The PDK used here is ASAP7 with modified .lib files: the timing, capacitance and power values were changed, while the .lef, .gds and wire RC files are unchanged. All results below are for the modified .lib, and differ from what the original PDK gives.

File: src/rtl/snake_body.sv
// Snake segment tracker: advances an ordered segment list each tick and handles
// growth, edge wrap or wall death, self collision and a per-cell occupancy query.
module snake_body #(
    parameter int X_BITS   = 6,
    parameter int Y_BITS   = 5,
    parameter int GRID_W   = 40,
    parameter int GRID_H   = 30,
    parameter int MAX_LEN  = 16,
    parameter int INIT_LEN = 3,
    parameter int WRAP     = 1,
    parameter int LEN_BITS = $clog2(MAX_LEN + 1)
) (
    input  logic                clk,
    input  logic                reset,
    input  logic                tick,
    input  logic [1:0]          dir,
    input  logic                grow,
    input  logic [X_BITS-1:0]   query_x,
    input  logic [Y_BITS-1:0]   query_y,
    output logic [X_BITS-1:0]   head_x,
    output logic [Y_BITS-1:0]   head_y,
    output logic [LEN_BITS-1:0] length,
    output logic                query_hit,
    output logic                dead,
    output logic                collide_wall,
    output logic                collide_self
);

    typedef enum logic [1:0] {
        DIR_UP    = 2'b00,
        DIR_RIGHT = 2'b01,
        DIR_DOWN  = 2'b10,
        DIR_LEFT  = 2'b11
    } dir_t;

    logic [X_BITS-1:0] seg_x [MAX_LEN];
    logic [Y_BITS-1:0] seg_y [MAX_LEN];
    dir_t              cur_dir;
    dir_t              res_dir;
    logic              grow_pend;
    logic [X_BITS-1:0] nx;
    logic [Y_BITS-1:0] ny;
    logic              wall_hit;
    logic              self_hit;
    logic              grows;

    assign head_x = seg_x[0];
    assign head_y = seg_y[0];

    always_comb begin
        res_dir  = (dir == (cur_dir ^ 2'b10)) ? cur_dir : dir_t'(dir);
        nx       = seg_x[0];
        ny       = seg_y[0];
        wall_hit = 1'b0;
        // Edges are detected by explicit compare so non-power-of-two grids wrap correctly
        unique case (res_dir)
            DIR_UP: begin
                if (seg_y[0] == '0) begin
                    if (WRAP != 0) ny = Y_BITS'(GRID_H - 1);
                    else           wall_hit = 1'b1;
                end else ny = seg_y[0] - Y_BITS'(1);
            end
            DIR_RIGHT: begin
                if (seg_x[0] == X_BITS'(GRID_W - 1)) begin
                    if (WRAP != 0) nx = '0;
                    else           wall_hit = 1'b1;
                end else nx = seg_x[0] + X_BITS'(1);
            end
            DIR_DOWN: begin
                if (seg_y[0] == Y_BITS'(GRID_H - 1)) begin
                    if (WRAP != 0) ny = '0;
                    else           wall_hit = 1'b1;
                end else ny = seg_y[0] + Y_BITS'(1);
            end
            DIR_LEFT: begin
                if (seg_x[0] == '0) begin
                    if (WRAP != 0) nx = X_BITS'(GRID_W - 1);
                    else           wall_hit = 1'b1;
                end else nx = seg_x[0] - X_BITS'(1);
            end
            default: ;
        endcase
    end

    // A grow at full length does not lengthen the body, so the tail still vacates
    always_comb begin
        grows    = (grow_pend | grow) && (length < LEN_BITS'(MAX_LEN));
        self_hit = 1'b0;
        for (int unsigned i = 0; i < MAX_LEN; i++) begin
            if ((LEN_BITS'(i) < length) &&
                (grows || (LEN_BITS'(i) != length - LEN_BITS'(1))) &&
                (seg_x[i] == nx) && (seg_y[i] == ny))
                self_hit = 1'b1;
        end
    end

    always_comb begin
        query_hit = 1'b0;
        for (int unsigned i = 0; i < MAX_LEN; i++) begin
            if ((LEN_BITS'(i) < length) && (seg_x[i] == query_x) && (seg_y[i] == query_y))
                query_hit = 1'b1;
        end
    end

    always_ff @(posedge clk or posedge reset) begin
        if (reset) begin
            for (int unsigned i = 0; i < MAX_LEN; i++) begin
                if (i < INIT_LEN) begin
                    seg_x[i] <= X_BITS'(GRID_W / 2 - i);
                    seg_y[i] <= Y_BITS'(GRID_H / 2);
                end else begin
                    seg_x[i] <= '0;
                    seg_y[i] <= '0;
                end
            end
            cur_dir      <= DIR_RIGHT;
            length       <= LEN_BITS'(INIT_LEN);
            grow_pend    <= 1'b0;
            dead         <= 1'b0;
            collide_wall <= 1'b0;
            collide_self <= 1'b0;
        end else if (!dead) begin
            if (tick) begin
                if (wall_hit) begin
                    dead         <= 1'b1;
                    collide_wall <= 1'b1;
                    grow_pend    <= 1'b0;
                end else if (self_hit) begin
                    dead         <= 1'b1;
                    collide_self <= 1'b1;
                    grow_pend    <= 1'b0;
                end else begin
                    for (int unsigned i = 1; i < MAX_LEN; i++) begin
                        seg_x[i] <= seg_x[i-1];
                        seg_y[i] <= seg_y[i-1];
                    end
                    seg_x[0]  <= nx;
                    seg_y[0]  <= ny;
                    cur_dir   <= res_dir;
                    grow_pend <= 1'b0;
                    if (grows) length <= length + LEN_BITS'(1);
                end
            end else if (grow) begin
                grow_pend <= 1'b1;
            end
        end
    end

endmodule

File: config.mk
export PLATFORM = asap7
export DESIGN_NAME = snake_body
export DESIGN_NICKNAME = d
export VERILOG_FILES = /design/src/rtl/snake_body.sv
export SDC_FILE = /design/constraint.sdc
export NUM_CORES = 1
export LEC_CHECK = 0
export CAP_MARGIN = 5
export CORE_MARGIN = 0.5
export CORE_UTILIZATION = 25
export CORNER = TC
export CTS_BUF_LIST = BUFx4_ASAP7_75t_R
export CTS_CLUSTER_DIAMETER = 25
export DETAILED_ROUTE_END_ITERATION = 7
export DONT_BUFFER_PORTS = 1
export PLACE_DENSITY = 0.43
export SYNTH_ARGS = -nofsm -noshare
export SYNTH_HDL_FRONTEND = slang
export SYNTH_SLANG_ARGS = --single-unit
export TC_NLDM_LIB_FILES = /design/modified/asap7sc7p5t_AO_RVT_TT_nldm_211120.lib /design/modified/asap7sc7p5t_INVBUF_RVT_TT_nldm_220122.lib /design/modified/asap7sc7p5t_OA_RVT_TT_nldm_211120.lib /design/modified/asap7sc7p5t_SIMPLE_RVT_TT_nldm_211120.lib /design/modified/asap7sc7p5t_SEQ_RVT_TT_nldm_220123.lib
export TNS_END_PERCENT = 100
File: constraint.sdc
# times in ps, capacitances in fF
create_clock -name clk -period 1440 [get_ports clk]
set_input_delay 72 -clock clk [delete_from_list [all_inputs] [get_ports clk]]
set_output_delay 72 -clock clk [all_outputs]
set_load 1 [all_outputs]
File: asap7_excerpts/config.mk
# Some lines of asap7/config.mk
# The design's config.mk overrides what is set with ?=.
export DONT_USE_CELLS          = *x1p*_ASAP7* *xp*_ASAP7*
export DONT_USE_CELLS          += SDF* ICG*
export IO_PLACER_H             ?= M4
export IO_PLACER_V             ?= M5
export MIN_ROUTING_LAYER       ?= M2
export MIN_CLK_ROUTING_LAYER   ?= M4
export MAX_ROUTING_LAYER       ?= M7
File: asap7_excerpts/tech.lef
# Some lines of asap7/lef/asap7_tech_1x_201209.lef
LAYER M1
  TYPE ROUTING ;
  DIRECTION VERTICAL ;
  PITCH 0.036 ;
  WIDTH 0.018 ;
END M1
LAYER M2
  TYPE ROUTING ;
  DIRECTION HORIZONTAL ;
  WIDTH 0.018 ;
  PITCH 0.045 0.036 ;
END M2
LAYER M3
  TYPE ROUTING ;
  DIRECTION VERTICAL ;
  PITCH 0.036 ;
  WIDTH 0.018 ;
END M3
LAYER M4
  TYPE ROUTING ;
  DIRECTION HORIZONTAL ;
  PITCH 0.048 ;
  WIDTH 0.024 ;
END M4
LAYER M5
  TYPE ROUTING ;
  DIRECTION VERTICAL ;
  PITCH 0.048 ;
  WIDTH 0.024 ;
END M5
LAYER M6
  TYPE ROUTING ;
  DIRECTION HORIZONTAL ;
  PITCH 0.064 ;
  WIDTH 0.032 ;
END M6
LAYER M7
  TYPE ROUTING ;
  DIRECTION VERTICAL ;
  PITCH 0.064 ;
  WIDTH 0.032 ;
  TYPE ROUTING ;
  DIRECTION VERTICAL ;
END M7
# Some lines of asap7/lef/asap7sc7p5t_28_R_1x_220121a.lef
SITE asap7sc7p5t
  CLASS CORE ;
  SIZE 0.054 BY 0.270 ;
END asap7sc7p5t
File: asap7_excerpts/setRC.tcl
# Some lines of asap7/setRC.tcl
# kohm/um and fF/um, for estimates until the routed wires are extracted.
set_layer_rc -layer M2 -resistance 4.62311E-02 -capacitance 1.84542E-01
set_layer_rc -layer M3 -resistance 3.63251E-02 -capacitance 1.53955E-01
set_layer_rc -layer M4 -resistance 2.03083E-02 -capacitance 1.89434E-01
set_layer_rc -layer M5 -resistance 1.93005E-02 -capacitance 1.71593E-01
set_layer_rc -layer M6 -resistance 1.18619E-02 -capacitance 1.76146E-01
set_layer_rc -layer M7 -resistance 1.25311E-02 -capacitance 1.47030E-01
set_wire_rc -signal -resistance 3.23151E-02 -capacitance 1.73323E-01
set_wire_rc -clock -resistance 5.13971E-02 -capacitance 1.44549E-01
File: asap7_excerpts/modified/cells.lib
/* modified .lib (not the original values) */
/* Excerpt of the modified library that the flow read. Cells: for some kinds of gate, the type with
   the most instances after synthesis (run 1). Some cells of the worst setup path after synthesis
   (run 1) are included. Some of that path's arcs have their delay table, with only the index points
   near the path's slews and loads. Of an arc's conditions, only those that set its delay on the
   path are kept. Further tables are examples, with their first few index points only. Units and
   nominal conditions, the same in each file, are given once. Other cells, attributes and tables are
   omitted. */
/* /design/modified/asap7sc7p5t_AO_RVT_TT_nldm_211120.lib (modified) */
library (asap7sc7p5t_AO_RVT_TT_nldm_211120) {
  delay_model : table_lookup;
  capacitive_load_unit (1,ff);
  leakage_power_unit : "1pW";
  time_unit : "1ps";
  voltage_unit : "1V";
  input_threshold_pct_fall : 50;
  input_threshold_pct_rise : 50;
  nom_voltage : 0.7;
  output_threshold_pct_fall : 50;
  output_threshold_pct_rise : 50;
  slew_lower_threshold_pct_fall : 10;
  slew_lower_threshold_pct_rise : 10;
  slew_upper_threshold_pct_fall : 90;
  slew_upper_threshold_pct_rise : 90;
  lu_table_template (delay_template_7x7_x1) {
    variable_1 : input_net_transition;
    variable_2 : total_output_net_capacitance;
  }
  cell (AO21x1_ASAP7_75t_R) {
    area : 0.08748;
    leakage_power () {
      value : 126.186;
    }
    pin (Y) {
      direction : output;
      function : "(A1 * A2) + (B)";
    }
    pin (A1) {
      direction : input;
      capacitance : 0.478181;
      rise_capacitance : 0.478181;
      fall_capacitance : 0.470832;
    }
    pin (A2) {
      direction : input;
      capacitance : 0.490217;
      rise_capacitance : 0.490217;
      fall_capacitance : 0.489865;
    }
    pin (B) {
      direction : input;
      capacitance : 0.490834;
      rise_capacitance : 0.485479;
      fall_capacitance : 0.490834;
    }
  }
  cell (AO32x1_ASAP7_75t_R) {
    area : 0.11664;
    pin (Y) {
      direction : output;
      function : "(A1 * A2 * A3) + (B1 * B2)";
      timing () {
        related_pin : "A2";
        timing_sense : positive_unate;
        timing_type : combinational;
        when : "(A1 * A3 * B1 * !B2)";
        cell_fall (delay_template_7x7_x1) {
          index_1 ("10, 20");
          index_2 ("0.72, 1.44, 2.88");
          values ( \
            "42.4342, 47.3753, 55.6539", \
            "46.1782, 51.1392, 59.4017" \
          );
        }
      }
    }
    pin (A1) {
      direction : input;
      capacitance : 0.432063;
      rise_capacitance : 0.428719;
      fall_capacitance : 0.432063;
    }
    pin (A2) {
      direction : input;
      capacitance : 0.35851;
      rise_capacitance : 0.35851;
      fall_capacitance : 0.355337;
    }
    pin (A3) {
      direction : input;
      capacitance : 0.400181;
      rise_capacitance : 0.400181;
      fall_capacitance : 0.396504;
    }
    pin (B1) {
      direction : input;
      capacitance : 0.381024;
      rise_capacitance : 0.381024;
      fall_capacitance : 0.381012;
    }
    pin (B2) {
      direction : input;
      capacitance : 0.344974;
      rise_capacitance : 0.344974;
      fall_capacitance : 0.340108;
    }
  }
}
/* /design/modified/asap7sc7p5t_INVBUF_RVT_TT_nldm_220122.lib (modified) */
library (asap7sc7p5t_INVBUF_RVT_TT_nldm_211120) {
  lu_table_template (delay_template_7x7_x1) {
    variable_1 : input_net_transition;
    variable_2 : total_output_net_capacitance;
  }
  cell (BUFx12f_ASAP7_75t_R) {
    area : 0.26244;
    pin (Y) {
      direction : output;
      function : "A";
      timing () {
        related_pin : "A";
        timing_sense : positive_unate;
        timing_type : combinational;
        cell_fall (delay_template_7x7_x1) {
          index_1 ("20, 40");
          index_2 ("5.76, 11.52, 23.04, 46.08, 92.16");
          values ( \
            "41.0827, 45.5633, 53.0296, 66.313, 91.5329", \
            "52.4187, 57.0473, 64.7199, 78.1354, 103.468" \
          );
        }
      }
    }
    pin (A) {
      direction : input;
      capacitance : 2.38974;
      rise_capacitance : 2.38974;
      fall_capacitance : 2.38824;
    }
  }
  cell (BUFx2_ASAP7_75t_R) {
    area : 0.0729;
    leakage_power () {
      value : 263.302;
    }
    pin (Y) {
      direction : output;
      function : "A";
    }
    pin (A) {
      direction : input;
      capacitance : 0.544965;
      rise_capacitance : 0.544965;
      fall_capacitance : 0.544915;
    }
  }
  cell (INVx1_ASAP7_75t_R) {
    area : 0.04374;
    leakage_power () {
      value : 51.1588;
    }
    pin (Y) {
      direction : output;
      function : "!A";
      timing () {
        related_pin : "A";
        timing_sense : negative_unate;
        timing_type : combinational;
        cell_rise (delay_template_7x7_x1) {
          index_1 ("5, 10");
          index_2 ("0.72, 1.44");
          values ( \
            "9.04837, 12.892", \
            "11.3962, 15.2168" \
          );
        }
      }
    }
    pin (A) {
      direction : input;
      capacitance : 0.52074;
      rise_capacitance : 0.52074;
      fall_capacitance : 0.520503;
    }
  }
}
/* /design/modified/asap7sc7p5t_OA_RVT_TT_nldm_211120.lib (modified) */
library (asap7sc7p5t_OA_RVT_TT_nldm_211120) {
  lu_table_template (delay_template_7x7_x1) {
    variable_1 : input_net_transition;
    variable_2 : total_output_net_capacitance;
  }
  power_lut_template (power_template_7x7_x1) {
    variable_1 : input_transition_time;
    variable_2 : total_output_net_capacitance;
  }
  cell (OA211x2_ASAP7_75t_R) {
    area : 0.11664;
    pin (Y) {
      direction : output;
      function : "(A1 * B * C) + (A2 * B * C)";
      timing () {
        related_pin : "B";
        timing_sense : positive_unate;
        timing_type : combinational;
        when : "(A1 * A2 * C)";
        cell_fall (delay_template_7x7_x1) {
          index_1 ("10, 20, 40, 80");
          index_2 ("1.44, 2.88");
          values ( \
            "41.624, 46.1923", \
            "45.3535, 49.8997", \
            "53.9324, 58.4185", \
            "69.6731, 74.2836" \
          );
        }
      }
    }
    pin (A1) {
      direction : input;
      capacitance : 0.429521;
      rise_capacitance : 0.425148;
      fall_capacitance : 0.429521;
    }
    pin (A2) {
      direction : input;
      capacitance : 0.454879;
      rise_capacitance : 0.454653;
      fall_capacitance : 0.454879;
    }
    pin (B) {
      direction : input;
      capacitance : 0.346555;
      rise_capacitance : 0.346555;
      fall_capacitance : 0.341043;
    }
    pin (C) {
      direction : input;
      capacitance : 0.35592;
      rise_capacitance : 0.35592;
      fall_capacitance : 0.348353;
    }
  }
  cell (OA21x2_ASAP7_75t_R) {
    area : 0.10206;
    leakage_power () {
      value : 263.177;
    }
    pin (Y) {
      direction : output;
      function : "(A1 * B) + (A2 * B)";
      internal_power () {
        related_pin : "B";
        when : "(!A1 * A2)";
        rise_power (power_template_7x7_x1) {
          index_1 ("5, 10");
          index_2 ("1.44, 2.88, 5.76");
          values ( \
            "0.16305, 0.17093, 0.178924", \
            "0.159574, 0.167216, 0.175415" \
          );
        }
      }
    }
    pin (A1) {
      direction : input;
      capacitance : 0.488122;
      rise_capacitance : 0.481488;
      fall_capacitance : 0.488122;
    }
    pin (A2) {
      direction : input;
      capacitance : 0.514704;
      rise_capacitance : 0.513853;
      fall_capacitance : 0.514704;
    }
    pin (B) {
      direction : input;
      capacitance : 0.503936;
      rise_capacitance : 0.503936;
      fall_capacitance : 0.497298;
    }
  }
}
/* /design/modified/asap7sc7p5t_SIMPLE_RVT_TT_nldm_211120.lib (modified) */
library (asap7sc7p5t_SIMPLE_RVT_TT_nldm_211120) {
  lu_table_template (delay_template_7x7_x1) {
    variable_1 : input_net_transition;
    variable_2 : total_output_net_capacitance;
  }
  power_lut_template (power_template_7x7_x1) {
    variable_1 : input_transition_time;
    variable_2 : total_output_net_capacitance;
  }
  cell (AND3x1_ASAP7_75t_R) {
    area : 0.08748;
    leakage_power () {
      value : 131.996;
    }
    pin (Y) {
      direction : output;
      function : "(A * B * C)";
      timing () {
        related_pin : "A";
        timing_sense : positive_unate;
        timing_type : combinational;
        cell_rise (delay_template_7x7_x1) {
          index_1 ("5, 10");
          index_2 ("0.72, 1.44");
          values ( \
            "33.5119, 39.299", \
            "35.4945, 41.3539" \
          );
        }
      }
    }
    pin (A) {
      direction : input;
      capacitance : 0.548472;
      rise_capacitance : 0.547865;
      fall_capacitance : 0.548472;
    }
    pin (B) {
      direction : input;
      capacitance : 0.514304;
      rise_capacitance : 0.514304;
      fall_capacitance : 0.503224;
    }
    pin (C) {
      direction : input;
      capacitance : 0.51363;
      rise_capacitance : 0.51363;
      fall_capacitance : 0.501528;
    }
  }
  cell (NAND2x1_ASAP7_75t_R) {
    area : 0.08748;
    leakage_power () {
      value : 178.822;
    }
    pin (Y) {
      direction : output;
      function : "(!A) + (!B)";
      timing () {
        related_pin : "B";
        timing_sense : negative_unate;
        timing_type : combinational;
        cell_rise (delay_template_7x7_x1) {
          index_1 ("20, 40");
          index_2 ("0.72, 1.44, 2.88");
          values ( \
            "17.8333, 22.4851, 30.353", \
            "23.8197, 30.1665, 40.0475" \
          );
        }
      }
    }
    pin (A) {
      direction : input;
      capacitance : 0.901067;
      rise_capacitance : 0.901067;
      fall_capacitance : 0.868114;
    }
    pin (B) {
      direction : input;
      capacitance : 0.901201;
      rise_capacitance : 0.899847;
      fall_capacitance : 0.901201;
    }
  }
  cell (NOR2x1_ASAP7_75t_R) {
    area : 0.08748;
    leakage_power () {
      value : 109.964;
    }
    pin (Y) {
      direction : output;
      function : "(!A * !B)";
      timing () {
        related_pin : "A";
        timing_sense : negative_unate;
        timing_type : combinational;
        cell_rise (delay_template_7x7_x1) {
          index_1 ("5, 10");
          index_2 ("0.72, 1.44, 2.88");
          values ( \
            "16.3332, 21.2707, 30.9977", \
            "18.9793, 23.9558, 33.7333" \
          );
        }
      }
    }
    pin (A) {
      direction : input;
      capacitance : 0.831129;
      rise_capacitance : 0.799907;
      fall_capacitance : 0.831129;
    }
    pin (B) {
      direction : input;
      capacitance : 0.844259;
      rise_capacitance : 0.844259;
      fall_capacitance : 0.842209;
    }
  }
  cell (OR4x1_ASAP7_75t_R) {
    area : 0.10206;
    leakage_power () {
      value : 140.347;
    }
    pin (Y) {
      direction : output;
      function : "(A) + (B) + (C) + (D)";
      timing () {
        related_pin : "D";
        timing_sense : positive_unate;
        timing_type : combinational;
        cell_fall (delay_template_7x7_x1) {
          index_1 ("20, 40");
          index_2 ("0.72, 1.44");
          values ( \
            "60.9055, 67.1873", \
            "66.1602, 72.4237" \
          );
        }
      }
    }
    pin (A) {
      direction : input;
      capacitance : 0.470978;
      rise_capacitance : 0.470978;
      fall_capacitance : 0.468073;
    }
    pin (B) {
      direction : input;
      capacitance : 0.435965;
      rise_capacitance : 0.427448;
      fall_capacitance : 0.435965;
    }
    pin (C) {
      direction : input;
      capacitance : 0.432744;
      rise_capacitance : 0.424253;
      fall_capacitance : 0.432744;
    }
    pin (D) {
      direction : input;
      capacitance : 0.448113;
      rise_capacitance : 0.438286;
      fall_capacitance : 0.448113;
    }
  }
  cell (TIEHIx1_ASAP7_75t_R) {
    area : 0.04374;
    leakage_power () {
      value : 1.80628;
    }
    pin (H) {
      direction : output;
      function : "1";
    }
  }
  cell (XNOR2x1_ASAP7_75t_R) {
    area : 0.17496;
    pin (Y) {
      direction : output;
      function : "(A * B) + (!A * !B)";
      timing () {
        related_pin : "B";
        timing_sense : positive_unate;
        timing_type : combinational;
        when : "A";
        cell_fall (delay_template_7x7_x1) {
          index_1 ("10, 20, 40, 80");
          index_2 ("0.72, 1.44");
          values ( \
            "28.5724, 32.1792", \
            "33.817, 37.4297", \
            "42.4587, 46.138", \
            "54.402, 58.2089" \
          );
        }
      }
    }
    pin (A) {
      direction : input;
      capacitance : 1.33721;
      rise_capacitance : 1.308;
      fall_capacitance : 1.33721;
    }
    pin (B) {
      direction : input;
      capacitance : 1.33439;
      rise_capacitance : 1.32479;
      fall_capacitance : 1.33439;
    }
  }
  cell (XNOR2x2_ASAP7_75t_R) {
    area : 0.16038;
    leakage_power () {
      value : 473.074;
    }
    pin (Y) {
      direction : output;
      function : "(A * B) + (!A * !B)";
      internal_power () {
        related_pin : "B";
        when : "!A";
        rise_power (power_template_7x7_x1) {
          index_1 ("5, 10, 20");
          index_2 ("1.44, 2.88, 5.76");
          values ( \
            "0.479897, 0.487578, 0.495126", \
            "0.476017, 0.48338, 0.490652", \
            "0.470304, 0.477667, 0.485352" \
          );
        }
      }
    }
    pin (A) {
      direction : input;
      capacitance : 0.855936;
      rise_capacitance : 0.852186;
      fall_capacitance : 0.855936;
    }
    pin (B) {
      direction : input;
      capacitance : 0.827506;
      rise_capacitance : 0.827506;
      fall_capacitance : 0.735478;
    }
  }
}
/* /design/modified/asap7sc7p5t_SEQ_RVT_TT_nldm_220123.lib (modified) */
library (asap7sc7p5t_SEQ_RVT_TT_nldm_220123) {
  lu_table_template (delay_template_7x7) {
    variable_1 : input_net_transition;
    variable_2 : total_output_net_capacitance;
  }
  power_lut_template (passive_power_template_7x1) {
    variable_1 : input_transition_time;
  }
  cell (DFFASRHQNx1_ASAP7_75t_R) {
    area : 0.37908;
    leakage_power () {
      value : 571.339;
    }
    pin (QN) {
      direction : output;
      function : "IQN";
      timing () {
        related_pin : "CLK";
        timing_sense : non_unate;
        timing_type : rising_edge;
        cell_fall (delay_template_7x7) {
          index_1 ("5, 10");
          index_2 ("1.44, 2.88, 5.76");
          values ( \
            "81.9675, 94.7747, 113.71", \
            "84.3996, 97.213, 116.148" \
          );
        }
      }
    }
    pin (CLK) {
      direction : input;
      capacitance : 0.361061;
      rise_capacitance : 0.361061;
      fall_capacitance : 0.359655;
      internal_power () {
        when : "(!D * !RESETN * !SETN * !QN)";
        rise_power (passive_power_template_7x1) {
          index_1 ("5, 10");
          values ( \
            "0.248323, 0.24562" \
          );
        }
      }
    }
    pin (D) {
      direction : input;
      capacitance : 0.43811;
      rise_capacitance : 0.43811;
      fall_capacitance : 0.435829;
    }
    pin (RESETN) {
      direction : input;
      capacitance : 0.577036;
      rise_capacitance : 0.577036;
      fall_capacitance : 0.575113;
    }
    pin (SETN) {
      direction : input;
      capacitance : 0.841971;
      rise_capacitance : 0.840247;
      fall_capacitance : 0.841971;
    }
    ff (IQN,IQNN) {
      clear : "!SETN";
      clocked_on : "CLK";
      next_state : "!D";
      preset : "!RESETN";
    }
  }
}
# results with the modified .lib
Word level (Yosys, flattened, before mapping)
Index checks and enable logic that the tools add are counted.
{"block": "totals", "input_bits": 17, "word_cells": 299, "regBits": 186}
{"block": "classes", "n_mux": 44, "n_reduce_logical": 106, "order_cmp": 17, "addsub": 6, "bitwise_logic": 4, "eq_ne": 85}
{"operator": "$eq A6 B6 Y1", "count": 32}
{"operator": "$eq A5 B5 Y1", "count": 32}
{"operator": "$logic_and A1 B1 Y1", "count": 81}
{"operator": "$lt A4 B5 Y1 const A", "count": 8}
{"operator": "$ne A4 B5 Y1 const A", "count": 8}
{"operator": "$mux W1", "count": 37}
{"operator": "$lt A3 B5 Y1 const A", "count": 4}
{"operator": "$ne A3 B5 Y1 const A", "count": 4}
{"operator": "$logic_or A1 B1 Y1", "count": 16}
{"operator": "$mux W6", "count": 2}
{"operator": "$pmux W6 S2", "count": 1}
{"operator": "$add A5 B1 Y5 const B", "count": 2}
{"operator": "$lt A1 B5 Y1 const A", "count": 2}
{"operator": "$lt A2 B5 Y1 const A", "count": 2}
{"operator": "$mux W5", "count": 2}
{"operator": "$ne A2 B5 Y1 const A", "count": 2}
{"operator": "$pmux W5 S2", "count": 1}
{"operator": "$sub A5 B1 Y5 const B", "count": 2}
{"operator": "$add A6 B1 Y6 const B", "count": 1}
{"operator": "$eq A6 B6 Y1 const B", "count": 1}
{"operator": "$logic_not A6 Y1", "count": 1}
{"operator": "$reduce_and A3 Y1", "count": 2}
{"operator": "$sub A6 B1 Y6 const B", "count": 1}
{"operator": "$eq A5 B5 Y1 const B", "count": 1}
{"operator": "other kinds (14)", "count": 17}

Depth between registers and ports, before layout
Gate-level depths: netlist (run 1).
{"block": "logic_depth", "ltp_word": 27, "depth_mapped": 18}

Least setup slack after synthesis (run 1)
Ideal clock, no wire load.
{"block": "synth_timing", "path_kind": "register to register", "startpoint": "reg seg_y, in the netlist head_y[0]", "endpoint": "reg seg_x[88] (netlist bit)", "path_stages_with_launch": 17, "t_arrival_ps": 890.9, "required_time_ps": 1412.6, "slack_ps": 521.7, "path_cell_list": "DFFASRHQNx1 -> BUFx3 -> OR5x1 -> OA211x2 -> AO32x1 -> BUFx3 -> BUFx6f -> XNOR2x1 -> OA211x2 -> AO32x1 -> OR5x1 -> OR4x1 -> BUFx6f -> BUFx12f -> BUFx12f -> NAND2x1 -> OA21x2"}
{"block": "synth_between", "elab_chain_cells": 23, "elab_cells_between_ends": 57}
{"element": "start, declared", "line": "37", "rtl": "logic [Y_BITS-1:0] seg_y [MAX_LEN];"}
{"element": "start signal, assigned by index", "line": "110", "rtl": "seg_y[i] <= Y_BITS'(GRID_H / 2);"}
{"element": "start signal, assigned by index", "line": "135", "rtl": "seg_y[i] <= seg_y[i-1];"}
{"element": "$add A5 B1 Y5, or another cell as far along", "line": "73", "rtl": "end else ny = seg_y[0] + Y_BITS'(1);"}
{"element": "$mux W5 (on tied branches)", "line": "70, 58"}
{"element": "$pmux W5 S2", "line": "56", "rtl": "unique case (res_dir)"}
{"element": "$eq A5 B5 Y1", "line": "92", "rtl": "(seg_x[i] == nx) && (seg_y[i] == ny))"}
{"element": "$logic_and A1 B1 Y1", "line": "92"}
{"element": "$mux W1 (15 in a row)", "line": "90", "rtl": "if ((LEN_BITS'(i) < length) &&"}
{"element": "$mux W1 (*)", "line": "90"}
{"element": "$not A1 Y1 (no source line) (*)"}
{"element": "$reduce_and A3 Y1 (no source line) (*)"}
{"element": "end signal, assigned by index", "line": "109", "rtl": "seg_x[i] <= X_BITS'(GRID_W / 2 - i);"}
{"element": "end signal, assigned by index", "line": "134", "rtl": "seg_x[i] <= seg_x[i-1];"}
{"element": "end, declared", "line": "36", "rtl": "logic [X_BITS-1:0] seg_x [MAX_LEN];"}
Mark *: on every way between the ends. The rest lies on a longest branch, timed or not.
A chain may end at the register's enable or synchronous reset.

Worst setup path after layout (run 1)
{"block": "layout_timing", "startpoint": "reg seg_y, in the netlist head_y[0]", "endpoint": "reg cur_dir[0]"}
{"block": "layout_between", "elab_chain_cells": 23, "elab_cells_between_ends": 57}
{"element": "$add A5 B1 Y5, or another cell as far along", "line": "73"}
{"element": "$mux W5 (on tied branches)", "line": "70, 58"}
{"element": "$pmux W5 S2", "line": "56"}
{"element": "$eq A5 B5 Y1", "line": "92"}
{"element": "$logic_and A1 B1 Y1", "line": "92"}
{"element": "$mux W1 (15 in a row)", "line": "90"}
{"element": "$mux W1 (*)", "line": "90"}
{"element": "$not A1 Y1 (no source line) (*)"}
{"element": "$reduce_and A3 Y1 (no source line) (*)"}
{"element": "end signal, assigned", "line": "139", "rtl": "cur_dir <= res_dir;"}
{"element": "end, declared", "line": "38", "rtl": "dir_t cur_dir;"}
Marks and branches as above.

Use of the excerpt's cells after synthesis (run 1)
{"cell_type": "XNOR2x2", "count": 305, "area_um2": 48.916}
{"cell_type": "NAND2x1", "count": 202, "area_um2": 17.671}
{"cell_type": "OA21x2", "count": 198, "area_um2": 20.208}
{"cell_type": "DFFASRHQNx1", "count": 186, "area_um2": 70.509}
{"cell_type": "INVx1", "count": 185, "area_um2": 8.092}
{"cell_type": "BUFx2", "count": 74, "area_um2": 5.395}
{"cell_type": "OR4x1", "count": 51, "area_um2": 5.205}
{"cell_type": "AND3x1", "count": 40, "area_um2": 3.499}
{"cell_type": "AO21x1", "count": 26, "area_um2": 2.274}
{"cell_type": "OA211x2", "count": 21, "area_um2": 2.449}
{"cell_type": "BUFx12f", "count": 13, "area_um2": 3.412}
{"cell_type": "NOR2x1", "count": 12, "area_um2": 1.050}
{"cell_type": "XNOR2x1", "count": 6, "area_um2": 1.050}
{"cell_type": "AO32x1", "count": 4, "area_um2": 0.467}
{"cell_type": "TIEHIx1", "count": 1, "area_um2": 0.044}
{"cell_type": "other types (29)", "count": 251, "area_um2": 30.851}
{"cell_type": "all cells", "count": 1575, "area_um2": 221.091}

Slew, load and delay along the worst setup path after synthesis (run 1)
Ideal clock, no wire load.
{"block": "synth_launch", "path_kind": "register to register", "launch_clk_at_ps": 0.0}
{"cell_type": "DFFASRHQNx1", "arc": "CLK to QN", "edge_in_out": "rise to fall", "input_slew_ps": 0.0, "fanout": 4, "load_fF": 2.38, "cell_delay_ps": 87.9, "out_arrival_ps": 87.9}
{"cell_type": "BUFx3", "arc": "A to Y", "edge_in_out": "fall to fall", "input_slew_ps": 48.7, "fanout": 10, "load_fF": 6.98, "cell_delay_ps": 71.8, "out_arrival_ps": 159.7}
{"cell_type": "OR5x1", "arc": "A to Y", "edge_in_out": "fall to fall", "input_slew_ps": 40.2, "fanout": 2, "load_fF": 0.79, "cell_delay_ps": 70.1, "out_arrival_ps": 229.8}
{"cell_type": "OA211x2", "arc": "B to Y", "edge_in_out": "fall to fall", "input_slew_ps": 25.8, "fanout": 2, "load_fF": 0.84, "cell_delay_ps": 45.9, "out_arrival_ps": 275.7}
{"cell_type": "AO32x1", "arc": "A2 to Y", "edge_in_out": "fall to fall", "input_slew_ps": 15.3, "fanout": 1, "load_fF": 0.64, "cell_delay_ps": 43.9, "out_arrival_ps": 319.6}
{"cell_type": "BUFx3", "arc": "A to Y", "edge_in_out": "fall to fall", "input_slew_ps": 16.8, "fanout": 7, "load_fF": 5.64, "cell_delay_ps": 50.6, "out_arrival_ps": 370.2}
{"cell_type": "BUFx6f", "arc": "A to Y", "edge_in_out": "fall to fall", "input_slew_ps": 32.8, "fanout": 10, "load_fF": 7.82, "cell_delay_ps": 54.7, "out_arrival_ps": 424.9}
{"cell_type": "XNOR2x1", "arc": "B to Y", "edge_in_out": "fall to fall", "input_slew_ps": 27.0, "fanout": 1, "load_fF": 0.34, "cell_delay_ps": 34.9, "out_arrival_ps": 459.8}
{"cell_type": "OA211x2", "arc": "B to Y", "edge_in_out": "fall to fall", "input_slew_ps": 17.7, "fanout": 1, "load_fF": 0.43, "cell_delay_ps": 41.3, "out_arrival_ps": 501.2}
{"cell_type": "AO32x1", "arc": "A1 to Y", "edge_in_out": "fall to fall", "input_slew_ps": 13.7, "fanout": 1, "load_fF": 0.37, "cell_delay_ps": 39.4, "out_arrival_ps": 540.6}
{"cell_type": "OR5x1", "arc": "B to Y", "edge_in_out": "fall to fall", "input_slew_ps": 14.0, "fanout": 2, "load_fF": 1.47, "cell_delay_ps": 72.2, "out_arrival_ps": 612.8}
{"cell_type": "OR4x1", "arc": "D to Y", "edge_in_out": "fall to fall", "input_slew_ps": 33.7, "fanout": 1, "load_fF": 1.23, "cell_delay_ps": 68.9, "out_arrival_ps": 681.8}
{"cell_type": "BUFx6f", "arc": "A to Y", "edge_in_out": "fall to fall", "input_slew_ps": 27.3, "fanout": 6, "load_fF": 7.91, "cell_delay_ps": 51.6, "out_arrival_ps": 733.3}
{"cell_type": "BUFx12f", "arc": "A to Y", "edge_in_out": "fall to fall", "input_slew_ps": 26.8, "fanout": 10, "load_fF": 23.88, "cell_delay_ps": 57.5, "out_arrival_ps": 790.8}
{"cell_type": "BUFx12f", "arc": "A to Y", "edge_in_out": "fall to fall", "input_slew_ps": 38.6, "fanout": 10, "load_fF": 9.01, "cell_delay_ps": 54.3, "out_arrival_ps": 845.1}
{"cell_type": "NAND2x1", "arc": "B to Y", "edge_in_out": "fall to rise", "input_slew_ps": 22.1, "fanout": 1, "load_fF": 0.50, "cell_delay_ps": 17.0, "out_arrival_ps": 862.1}
{"cell_type": "OA21x2", "arc": "B to Y", "edge_in_out": "rise to rise", "input_slew_ps": 33.8, "fanout": 1, "load_fF": 0.44, "cell_delay_ps": 28.8, "out_arrival_ps": 890.9}
{"block": "synth_capture", "t_arrival_ps": 890.9, "required_time_ps": 1412.6, "slack_ps": 521.7}

# results with the modified .lib
==> results of run 1 <==
==> synthesized netlist by cell type, drive strengths merged, types with 7 or more instances <==
master	count
OAI22	7
XNOR2	311
AO21	26
OR5	33
OA211	21
OR4	51
OR3	16
AND2	25
BUF	123
AND4	21
AO221	21
OAI21	10
INV	187
XOR2	24
AND3	40
DFFASRHQN	186
NAND2	202
AND5	17
OA21	198
NOR2	13
==> power by group through the flow <==
stage | sequential [mW] | combinational (mW) | clock (mW)
CTS | 0.120 | 0.0368 | 0.0829
finish | 0.120 | 0.0371 | 0.0800
floorplan | 0.126 | 0.0350 | 0
global route | 0.120 | 0.0388 | 0.0876
detailed placement | 0.124 | 0.0355 | 0
global placement | 0.124 | 0.0356 | 0
==> worst paths after layout <==
check,from,endpoint,slack [ps]
max,head_y[0],cur_dir[0],119
min,dir[0],head_y[4],22
max reg2reg,head_y[0],cur_dir[0],119
min reg2reg,collide_self,collide_self,97
max in group asynchronous,reset,seg_y[73],1109
min in group asynchronous,reset,seg_x[48],32
==> tightest hold or removal path: stages <==
cell and delay (ps):
AO21x1 38, AO22x2 85, OA21x2 46
==> state kept, by name, indices dropped and copies added, names as in the netlist <==
name          cells
seg_x            90
grow_pend         1
seg_y            75
head_y            5
cur_dir           2
length            5
collide_self      1
head_x            6
dead              1
==> timing repair <==
action,4_1_cts,5_1_grt
hold buffers,19,2
setup endpoints to repair,0,0
endpoints found under the hold margin,76,2
setup buffers,0,0
==> logic make-up after synthesis <==
logic type	share of synthesized area [%]
and+or+nand+nor	18.52
xor gates and xnor gates	24.34
AOI/OAI and AO/OA	15.56
buffers and inverters	9.648
DFF	31.89
other	0.03957
==> per-layer routing <==
metal  vias up  wire length (um)
M1        5239                 -
M6           0                 0
M2        9267              2871
M5           0               145
M7           -                 0
M3         696              3452
M4          82               392
==> per-stage QoR <==
stage	area (um^2)	hold slack, ps	utilization [%]	worst slack (ps)	total power [mW]
after floorplan	229.2	72.22	-	521.7	0.1611
after global placement	226.1	75.49	25.92	294.0	0.1599
after detailed placement	226.1	76.29	25.92	277.5	0.1599
after CTS	230.7	0.8392	26.44	257.8	0.2392
after global routing	231.3	0.4272	26.51	91.14	0.2460
final	231.3	21.88	26.51	118.6	0.2366
==> area by class of cell <==
cell class | instances | area, um^2 | share of cell area, %
multi-input combinational | 1077 | 129.2 | 55.85
sequential | 186 | 70.51 | 30.49
inverter | 187 | 8.281 | 3.581
tie | 187 | 8.179 | 3.537
tap | 273 | 7.961 | 3.442
timing repair buffer | 38 | 4.112 | 1.778
clock buffer | 20 | 2.041 | 0.8826
clock inverter | 12 | 1.021 | 0.4413
==> run_results.csv, run 1 <==
group,metric,value,unit
placement,dp_hpwl,4770,um
placement,gp_congestion,0.5843,
run_status,status,"completed",
power,pwr-share-comb,15.7,%
detailed_routing,postRouteAntennaNets,0,
power,power.density,1023,nW/um^2
worst_setup_path,cp.depth,15,
detailed_routing,routed_wl,6861,um
global_routing,busiest_layer,"M2",
power,p_sw,0.06986,mW
clocking,clk_latency,185,ps
logic_synthesis,synth_seq_area_share,31.89,%
detailed_routing,drt-vias-per-instance,7.719,
job,cap_violations,0,
power,p_leak,339.4,nW
timing,slew_headroom,11.86,%
floorplan,dieWidth,30.74,um
logic_synthesis,synth_area_leaders,"DFFASRHQNx1, XNOR2x2, OA21x2, NAND2x1, INVx1",
floorplan,die_area,944.8,um^2
finish,area.growth.synth_to_final,4.603,%
worst_setup_path,crit_buf_inv,4,
finish,n_antenna_cell,0,
floorplan,initial_utilization,25.34,%
clocking,cts_tree,"built",
logic_synthesis,yosysTopAreaCellShare,31.89,%
logic_synthesis,synthFlopType,"DFFASRHQNx1",
worst_setup_path,critPathMaxStageDelay,161,ps
placement,placed_cells,1926,
worst_setup_path,required,1610,ps
power,clock_power_share,33.8,%
min_path,hp-class,"in -> reg",
clocking,root_buffer,"BUFx4",
worst_setup_path,crit_type,"reg -> reg",
logic_synthesis,synth-async-reset-ratio,100.0,%
timing,maxSlewViolCount,0,
worst_setup_path,cp_slowest_cell,"DFFASRHQNx1",
logic_synthesis,syn_area,221.1,um^2
power,p_seq_share,50.5,%
worst_setup_path,worstPathCellList,"NAND2x1 -> OR3x1 -> XNOR2x2 -> AO32x1 -> BUFx3 -> XNOR2x2 -> AND5x1 -> AO33x2 -> OR5x1 -> OR4x1 -> BUFx24 -> BUFx24 -> NAND2x1 -> OA21x2 -> BUFx2",
worst_setup_path,critPathMaxFanout,66,
logic_synthesis,synth_cell_types,44,
timing,period_needed,1321,ps
clocking,clock-sinks,186,
logic_synthesis,synth_warnings,1,
power,internal_power,0.1664,mW
worst_setup_path,startpoint_type,"flip-flop",
finish,mostFrequentLayoutCell,"XNOR2x2",
worst_setup_path,critPathCaptureType,"flip-flop",
floorplan,io_pins,37,
floorplan,die_h,30.74,um
global_routing,m2_usage,20.80,%
finish,nNetsFinal,1711,
min_path,whs_path_depth,3,
finish,drive_gt1_share,38.72,%
power,max-vdd-ir-drop,0.4655,mV
timing,final_hold_viol_count,0,
timing,worst_pin_slew,282.1,ps
detailed_routing,detailroute.via_count,15280,
placement,portBuffers,0,
global_routing,grt_max_degree,130,
worst_setup_path,path_delay_family,"simple AND/OR/NAND/NOR gates",
logic_synthesis,synth_top_cell_by_area,"DFFASRHQNx1",
global_routing,grt_pass1_vias,12980,
floorplan,core-area,872.5,um^2
clocking,clockBufferDepth,2,
global_routing,grt_first_pass_wirelength,9427,um
floorplan,std_cell_rows,109,
timing,fin_crit_sh,91.77,%
global_routing,gr-usage-m4,1.827,%
clocking,clk_pin_slew,59,ps
finish,final-instance-count-excl-fill,1980,
logic_synthesis,syn-instance-count,1575,
finish,mostFrequentLayoutCells,"XNOR2x2, NAND2x1, OA21x2",
detailed_routing,dr.pass1.iters,4,
clocking,htreeDepth,4,
global_routing,use_m3,18.12,%
timing,clock-skew-final,16.48,ps
clocking,numCtsBuffers,17,
logic_synthesis,ys_seq_elements,186,
detailed_routing,wire_per_inst,3.465,um
timing,finalSetupViolations,0,
timing,fmax,0.7568,GHz
timing,setup_tns,0,ps
timing,rsz0062_at_grt,"false",
global_routing,grt-ovfl-total,0,
detailed_routing,drt_iter0_drc,318,
logic_synthesis,avgSynthCellArea,0.1404,um^2
worst_setup_path,cp.arrival,1491,ps
finish,n_fill_cell,4012,
global_routing,grt_util_all_layers,8.779,%
detailed_routing,drc,0,
worst_setup_path,reg2reg_depth,15,
power,sw_frac_of_total,29.53,%
Note: power is estimated with default switching activity, not from simulation.
==> run 2: changes to the inputs <==
==> constraint.sdc (replaced) <==
# times in ps, capacitances in fF
create_clock -name clk -period 1370 [get_ports clk]
set_input_delay 137 -clock clk [delete_from_list [all_inputs] [get_ports clk]]
set_output_delay 137 -clock clk [all_outputs]
set_load 1 [all_outputs]
# results with the modified .lib
==> run 2 against run 1 <==
  * Register-to-register slack better by 13 ps
  * Non-clock buffer count is 11 lower
  * Worst setup slack better by 13 ps
  * Largest power group unchanged
  * Sequential power is 5% higher
  * Worst hold slack better by 11 ps
  * Largest cell class unchanged
==> run_results.csv, run 2 (same netlist as run 1, synthesis figures left out) <==
group,metric,value,unit
finish,n_antenna_cell,0,
clocking,cts_tree,"built",
placement,placed_cells,1922,
detailed_routing,dr.pass1.iters,4,
floorplan,initial_utilization,25.34,%
finish,n_fill_cell,3979,
timing,maxSlewViolCount,0,
detailed_routing,drt-vias-per-instance,7.638,
finish,mostFrequentLayoutCells,"XNOR2x2, NAND2x1, OA21x2",
detailed_routing,postRouteAntennaNets,0,
placement,gp_congestion,0.5868,
detailed_routing,drc,0,
clocking,clk_pin_slew,56,ps
worst_setup_path,reg2reg_depth,14,
worst_setup_path,r2r_start,"head_y[0]",
finish,area.growth.synth_to_final,4.438,%
power,max-vdd-ir-drop,0.4664,mV
worst_setup_path,startpoint_type,"flip-flop",
finish,fin_area,230.9,um^2
timing,fin_crit_sh,90.43,%
placement,portBuffers,0,
detailed_routing,wire_per_inst,3.440,um
timing,worst_pin_slew,256.4,ps
clocking,cts_setup_buffers,0,
worst_setup_path,crit_type,"reg -> reg",
timing,final_hold_viol_count,0,
floorplan,die_h,30.74,um
global_routing,grt_pass1_vias,12640,
timing,clock-skew-final,15.50,ps
timing,setup_tns,0,ps
timing,rsz0062_at_grt,"false",
worst_setup_path,critPathCaptureType,"flip-flop",
timing,period_needed,1239,ps
worst_setup_path,required,1525,ps
min_path,hp-class,"in -> reg",
global_routing,grt_first_pass_wirelength,9270,um
global_routing,grt_util_all_layers,8.655,%
finish,largest_reg_flops,90,
clocking,clk_latency,185,ps
clocking,clock-sinks,186,
detailed_routing,routed_wl,6774,um
min_path,hp-start,"tick",
clocking,root_buffer,"BUFx4",
finish,post-route-util,26.47,%
finish,top_register,"seg_x",
min_path,hold_end,"collide_self",
job,cap_violations,0,
floorplan,die_area,944.8,um^2
global_routing,grt_max_degree,143,
finish,nNetsFinal,1700,
placement,place_area,226.4,um^2
timing,fmax,0.8072,GHz
worst_setup_path,worstSetupStartpoint,"head_y[0]",
floorplan,std_cell_rows,109,
timing,finalSetupViolations,0,
power,power.density,1061,nW/um^2
power,report.power.total,0.2451,mW
run_status,status,"completed",
power,p_leak,340.2,nW
detailed_routing,drt_iter0_drc,286,
floorplan,dieWidth,30.74,um
finish,final-instance-count-excl-fill,1969,
timing,slew_headroom,19.86,%
worst_setup_path,reg2reg_setup_slack,131,ps
worst_setup_path,critPathMaxFanout,116,
clocking,htreeDepth,4,
floorplan,core-area,872.5,um^2
placement,dp_hpwl,4691,um
floorplan,io_pins,37,
worst_setup_path,rr_endpoint,"seg_x[63]",
worst_setup_path,cp.arrival,1394,ps
finish,mostFrequentLayoutCell,"XNOR2x2",
finish,drive_gt1_share,38.33,%
min_path,whs_path_depth,4,
detailed_routing,detailroute.via_count,15040,
clocking,numCtsBuffers,17,
clocking,clockBufferDepth,2,
global_routing,grt-ovfl-total,0,
run 2: cell types whose count changed in the layout (fill, tap and decap cells not counted), moves of 2 or more:
| cell | previous run | this run |
|---|---|---|
| BUFx2 | 20 | 13 |
| BUFx3 | 10 | 6 |
| BUFx24 | 2 | 4 |
| BUFx4 | 20 | 18 |
| BUFx6f | 5 | 3 |
| INVx4 | 3 | 5 |
run 2: power by group:
group	switching, mW	internal [mW]	leakage (nW)	total [mW]
Clock	0.0537	0.0274	5.40	0.0810
Sequential	0	0.126	76.3	0.126
Combinational	0.0184	0.0197	259	0.0384
run 2: routing by layer:
| metal | wire [um] | GRT usage (%) |
|---|---|---|
| M2 | 2863 | 20.47 |
| M4 | 452 | 2.398 |
| M7 | 0 | 0 |
| M6 | 0 | 0 |
| M3 | 3343 | 17.54 |
| M5 | 115 | 1.653 |
run 2: worst max-delay path by stage:
stage / to / slack (ps)
6_report: seg_x[63] / 131
4_1_cts: cur_dir[0] / 241
5_1_grt: head_x[4] / 109
3_3_place_gp: length[4] / 281
3_5_place_dp: seg_x[48] / 267
2_1_floorplan: seg_x[88] / 400
run 2: critical path, cell delays in order, from the launching register on:
cell	delay (ps)
DFFASRHQNx1	156
OR2x2	81
AND3x1	47
OA211x2	34
AO21x1	110
BUFx3	103
XOR2x2	48
AND5x1	43
AO32x1	49
OR5x1	74
OR4x1	107
BUFx24	102
BUFx24	100
NAND2x1	48
OA21x2	33
run 2: repair_timing:
item,in CTS,in global routing
hold endpoints to repair,67,4
setup endpoints to repair,0,0
hold buffers,12,2
run 2: stage by stage:
step,worst slack (ps),hold slack [ps]
CTS,241.1,3.823
global route,109.4,11.43
floorplan,399.8,72.22
detailed placement,267.4,90.95
global placement,281.0,90.62
finish,131.2,33.24
run 2: cell type report:
cell class | instances | area, um^2 | area share [%]
clock buffer | 18 | 1.837 | 0.7956
clock inverter | 14 | 1.123 | 0.4862
inverter | 187 | 8.281 | 3.587
multi-input combinational | 1077 | 129.2 | 55.95
sequential | 186 | 70.51 | 30.54
tap | 273 | 7.961 | 3.448
tie | 187 | 8.179 | 3.542
timing repair buffer | 27 | 3.835 | 1.661
==> run 3: changes to the inputs <==
--- a/config.mk
+++ b/config.mk
@@ -6,11 +6,13 @@
 export NUM_CORES = 1
 export LEC_CHECK = 0
 export CAP_MARGIN = 5
+export CORE_ASPECT_RATIO = 0.9
 export CORE_MARGIN = 0.5
 export CORE_UTILIZATION = 25
 export CORNER = TC
 export CTS_BUF_LIST = BUFx4_ASAP7_75t_R
 export CTS_CLUSTER_DIAMETER = 25
+export CTS_CLUSTER_SIZE = 14
 export DETAILED_ROUTE_END_ITERATION = 7
 export DONT_BUFFER_PORTS = 1
 export PLACE_DENSITY = 0.43
# results with the modified .lib
==> run 3 against run 2 <==
  * Critical path depth increased by 1
  * Count of clock-buffer cells in the layout increased by 2
  * Combinational power about the same
  * Worst hold slack worse by 5.0 ps
  * Cell count shrank 0.51%
  * Sequential power about the same
  * Critical path type unchanged
==> run_results.csv, run 3 (same netlist as run 1, synthesis figures left out) <==
group,metric,value,unit
run_status,status,"completed",
detailed_routing,drt_iter0_drc,319,
power,p_sw,0.07290,mW
global_routing,grt_pass1_vias,12850,
finish,mostFrequentLayoutCells,"XNOR2x2, NAND2x1, OA21x2",
floorplan,die_area,944.9,um^2
power,p_leak,339.4,nW
job,cap_violations,0,
finish,largest_reg_flops,90,
floorplan,die_h,29.21,um
power,sw_frac_of_total,29.41,%
detailed_routing,wire_per_inst,3.473,um
global_routing,grt_max_degree,164,
worst_setup_path,required,1530,ps
clocking,clockBufferDepth,2,
worst_setup_path,worstSetupStartpoint,"head_y[0]",
clocking,clk_latency,186,ps
timing,period_needed,1328,ps
min_path,hp-start,"dir[1]",
global_routing,grt_util_all_layers,8.656,%
power,report.power.total,0.2478,mW
clocking,cts_tree,"built",
clocking,clock-sinks,186,
worst_setup_path,cp.arrival,1488,ps
worst_setup_path,critPathMaxStageDelay,162,ps
finish,drive_gt1_share,38.40,%
clocking,htreeDepth,4,
floorplan,initial_utilization,25.18,%
floorplan,core-area,877.9,um^2
worst_setup_path,worstPathCellList,"NAND2x1 -> OR3x1 -> XNOR2x2 -> AO32x1 -> BUFx3 -> XNOR2x2 -> AND5x1 -> AO33x2 -> OR5x1 -> OR4x1 -> BUFx24 -> BUFx24 -> BUFx24 -> NAND2x1 -> OA21x2",
power,clock_power_share,33.8,%
worst_setup_path,crit_top_cell,"BUFx24",
power,power.density,1075,nW/um^2
timing,final_hold_viol_count,0,
timing,finalSetupViolations,0,
timing,fmax,0.7529,GHz
finish,n_antenna_cell,0,
timing,clock-skew-final,16.44,ps
worst_setup_path,critPathMaxFanout,95,
detailed_routing,drc,0,
finish,area.growth.synth_to_final,4.286,%
worst_setup_path,crit_type,"reg -> reg",
timing,rsz0062_at_grt,"false",
power,internal_power,0.1746,mW
timing,fin_crit_sh,96.95,%
detailed_routing,routed_wl,6803,um
worst_setup_path,r2r_start,"head_y[0]",
placement,portBuffers,0,
timing,slew_headroom,14.08,%
worst_setup_path,cp_slowest_cell,"DFFASRHQNx1",
clocking,root_buffer,"BUFx4",
finish,mostFrequentLayoutCell,"XNOR2x2",
finish,nNetsFinal,1702,
floorplan,std_cell_rows,104,
global_routing,grt_first_pass_wirelength,9406,um
power,p_seq_share,50.7,%
clocking,numCtsBuffers,17,
clocking,cts_setup_buffers,0,
placement,placed_cells,1911,
worst_setup_path,startpoint_type,"flip-flop",
power,pwr-share-comb,15.5,%
placement,gp_congestion,0.5783,
timing,setup_tns,0,ps
finish,final-instance-count-excl-fill,1959,
clocking,cts_hold_buf,11,
worst_setup_path,critPathCaptureType,"flip-flop",
clocking,clk_pin_slew,59,ps
detailed_routing,dr.pass1.iters,4,
detailed_routing,detailroute.via_count,15310,
min_path,hp-class,"in -> reg",
power,max-vdd-ir-drop,0.4535,mV
floorplan,io_pins,37,
floorplan,dieWidth,32.35,um
placement,dp_hpwl,4731,um
detailed_routing,postRouteAntennaNets,0,
finish,top_register,"seg_x",
global_routing,grt-ovfl-total,0,
detailed_routing,drt-vias-per-instance,7.815,
timing,maxSlewViolCount,0,
timing,worst_pin_slew,274.9,ps
## run 3: worst paths after layout
path / end / cells after the start / slack, ps
worst max-delay path: seg_y[12] / 15 / 42
max in group asynchronous: cur_dir[0] / 5 / 1102
min in group asynchronous: seg_y[50] / 4 / 50
worst min register to register: collide_self / 1 / 75
worst max register to register: seg_y[12] / 15 / 42
worst min-delay path: cur_dir[1] / 4 / 28
## run 3: power groups by stage
stage	logic (mW)	clock network (mW)	registers, mW
finish	0.0384	0.0838	0.126
global route	0.0402	0.0918	0.126
CTS	0.0381	0.0865	0.126
detailed placement	0.0373	0	0.131
global placement	0.0374	0	0.131
floorplan	0.0368	0	0.133
## run 3: area by class of cell
| type | instances | area, um^2 |
|---|---|---|
| Fill cell | 3957 | 647.4 |
| Clock buffer | 20 | 2.041 |
| Tie cell | 187 | 8.179 |
| Tap cell | 261 | 7.611 |
| Clock inverter | 12 | 1.006 |
| Sequential cell | 186 | 70.51 |
| Inverter | 187 | 8.281 |
| Multi-Input combinational cell | 1077 | 129.2 |
| Timing Repair Buffer | 29 | 3.776 |
## run 3: critical path: cells and delay by family, from the launching register on
| kind | cells | cell delay, ps |
|---|---|---|
| flip-flops | 1 | 162 |
| XOR/XNOR | 2 | 106 |
| AND/OR/NAND/NOR | 6 | 370 |
| AO/OA/AOI/OAI | 3 | 191 |
| buffers and inverters | 4 | 387 |
## run 3: routing by layer
metal / vias to the layer above / share of wire, % / GRT usage, % / routed length [um]
M4: 73 / 7.2 / 2.245 / 493
M1: 5223 / - / - / -
M7: - / 0 / 0 / 0
M5: 2 / 1.7 / 1.616 / 116
M6: 0 / 0 / 0 / 0
M3: 803 / 47 / 16.63 / 3200
M2: 9209 / 44 / 21.78 / 2992
## run 3: metrics by stage
step	hold slack, ps	setup WS, ps	area [um^2]	utilization (%)
2_1_floorplan	72.22	399.8	229.2	-
3_3_place_gp	76.47	237.0	225.5	25.69
3_5_place_dp	77.03	239.2	225.5	25.69
4_1_cts	0.8404	221.4	229.5	26.14
5_1_grt	7.650	12.91	230.6	26.26
6_report	28.28	41.84	230.6	26.26
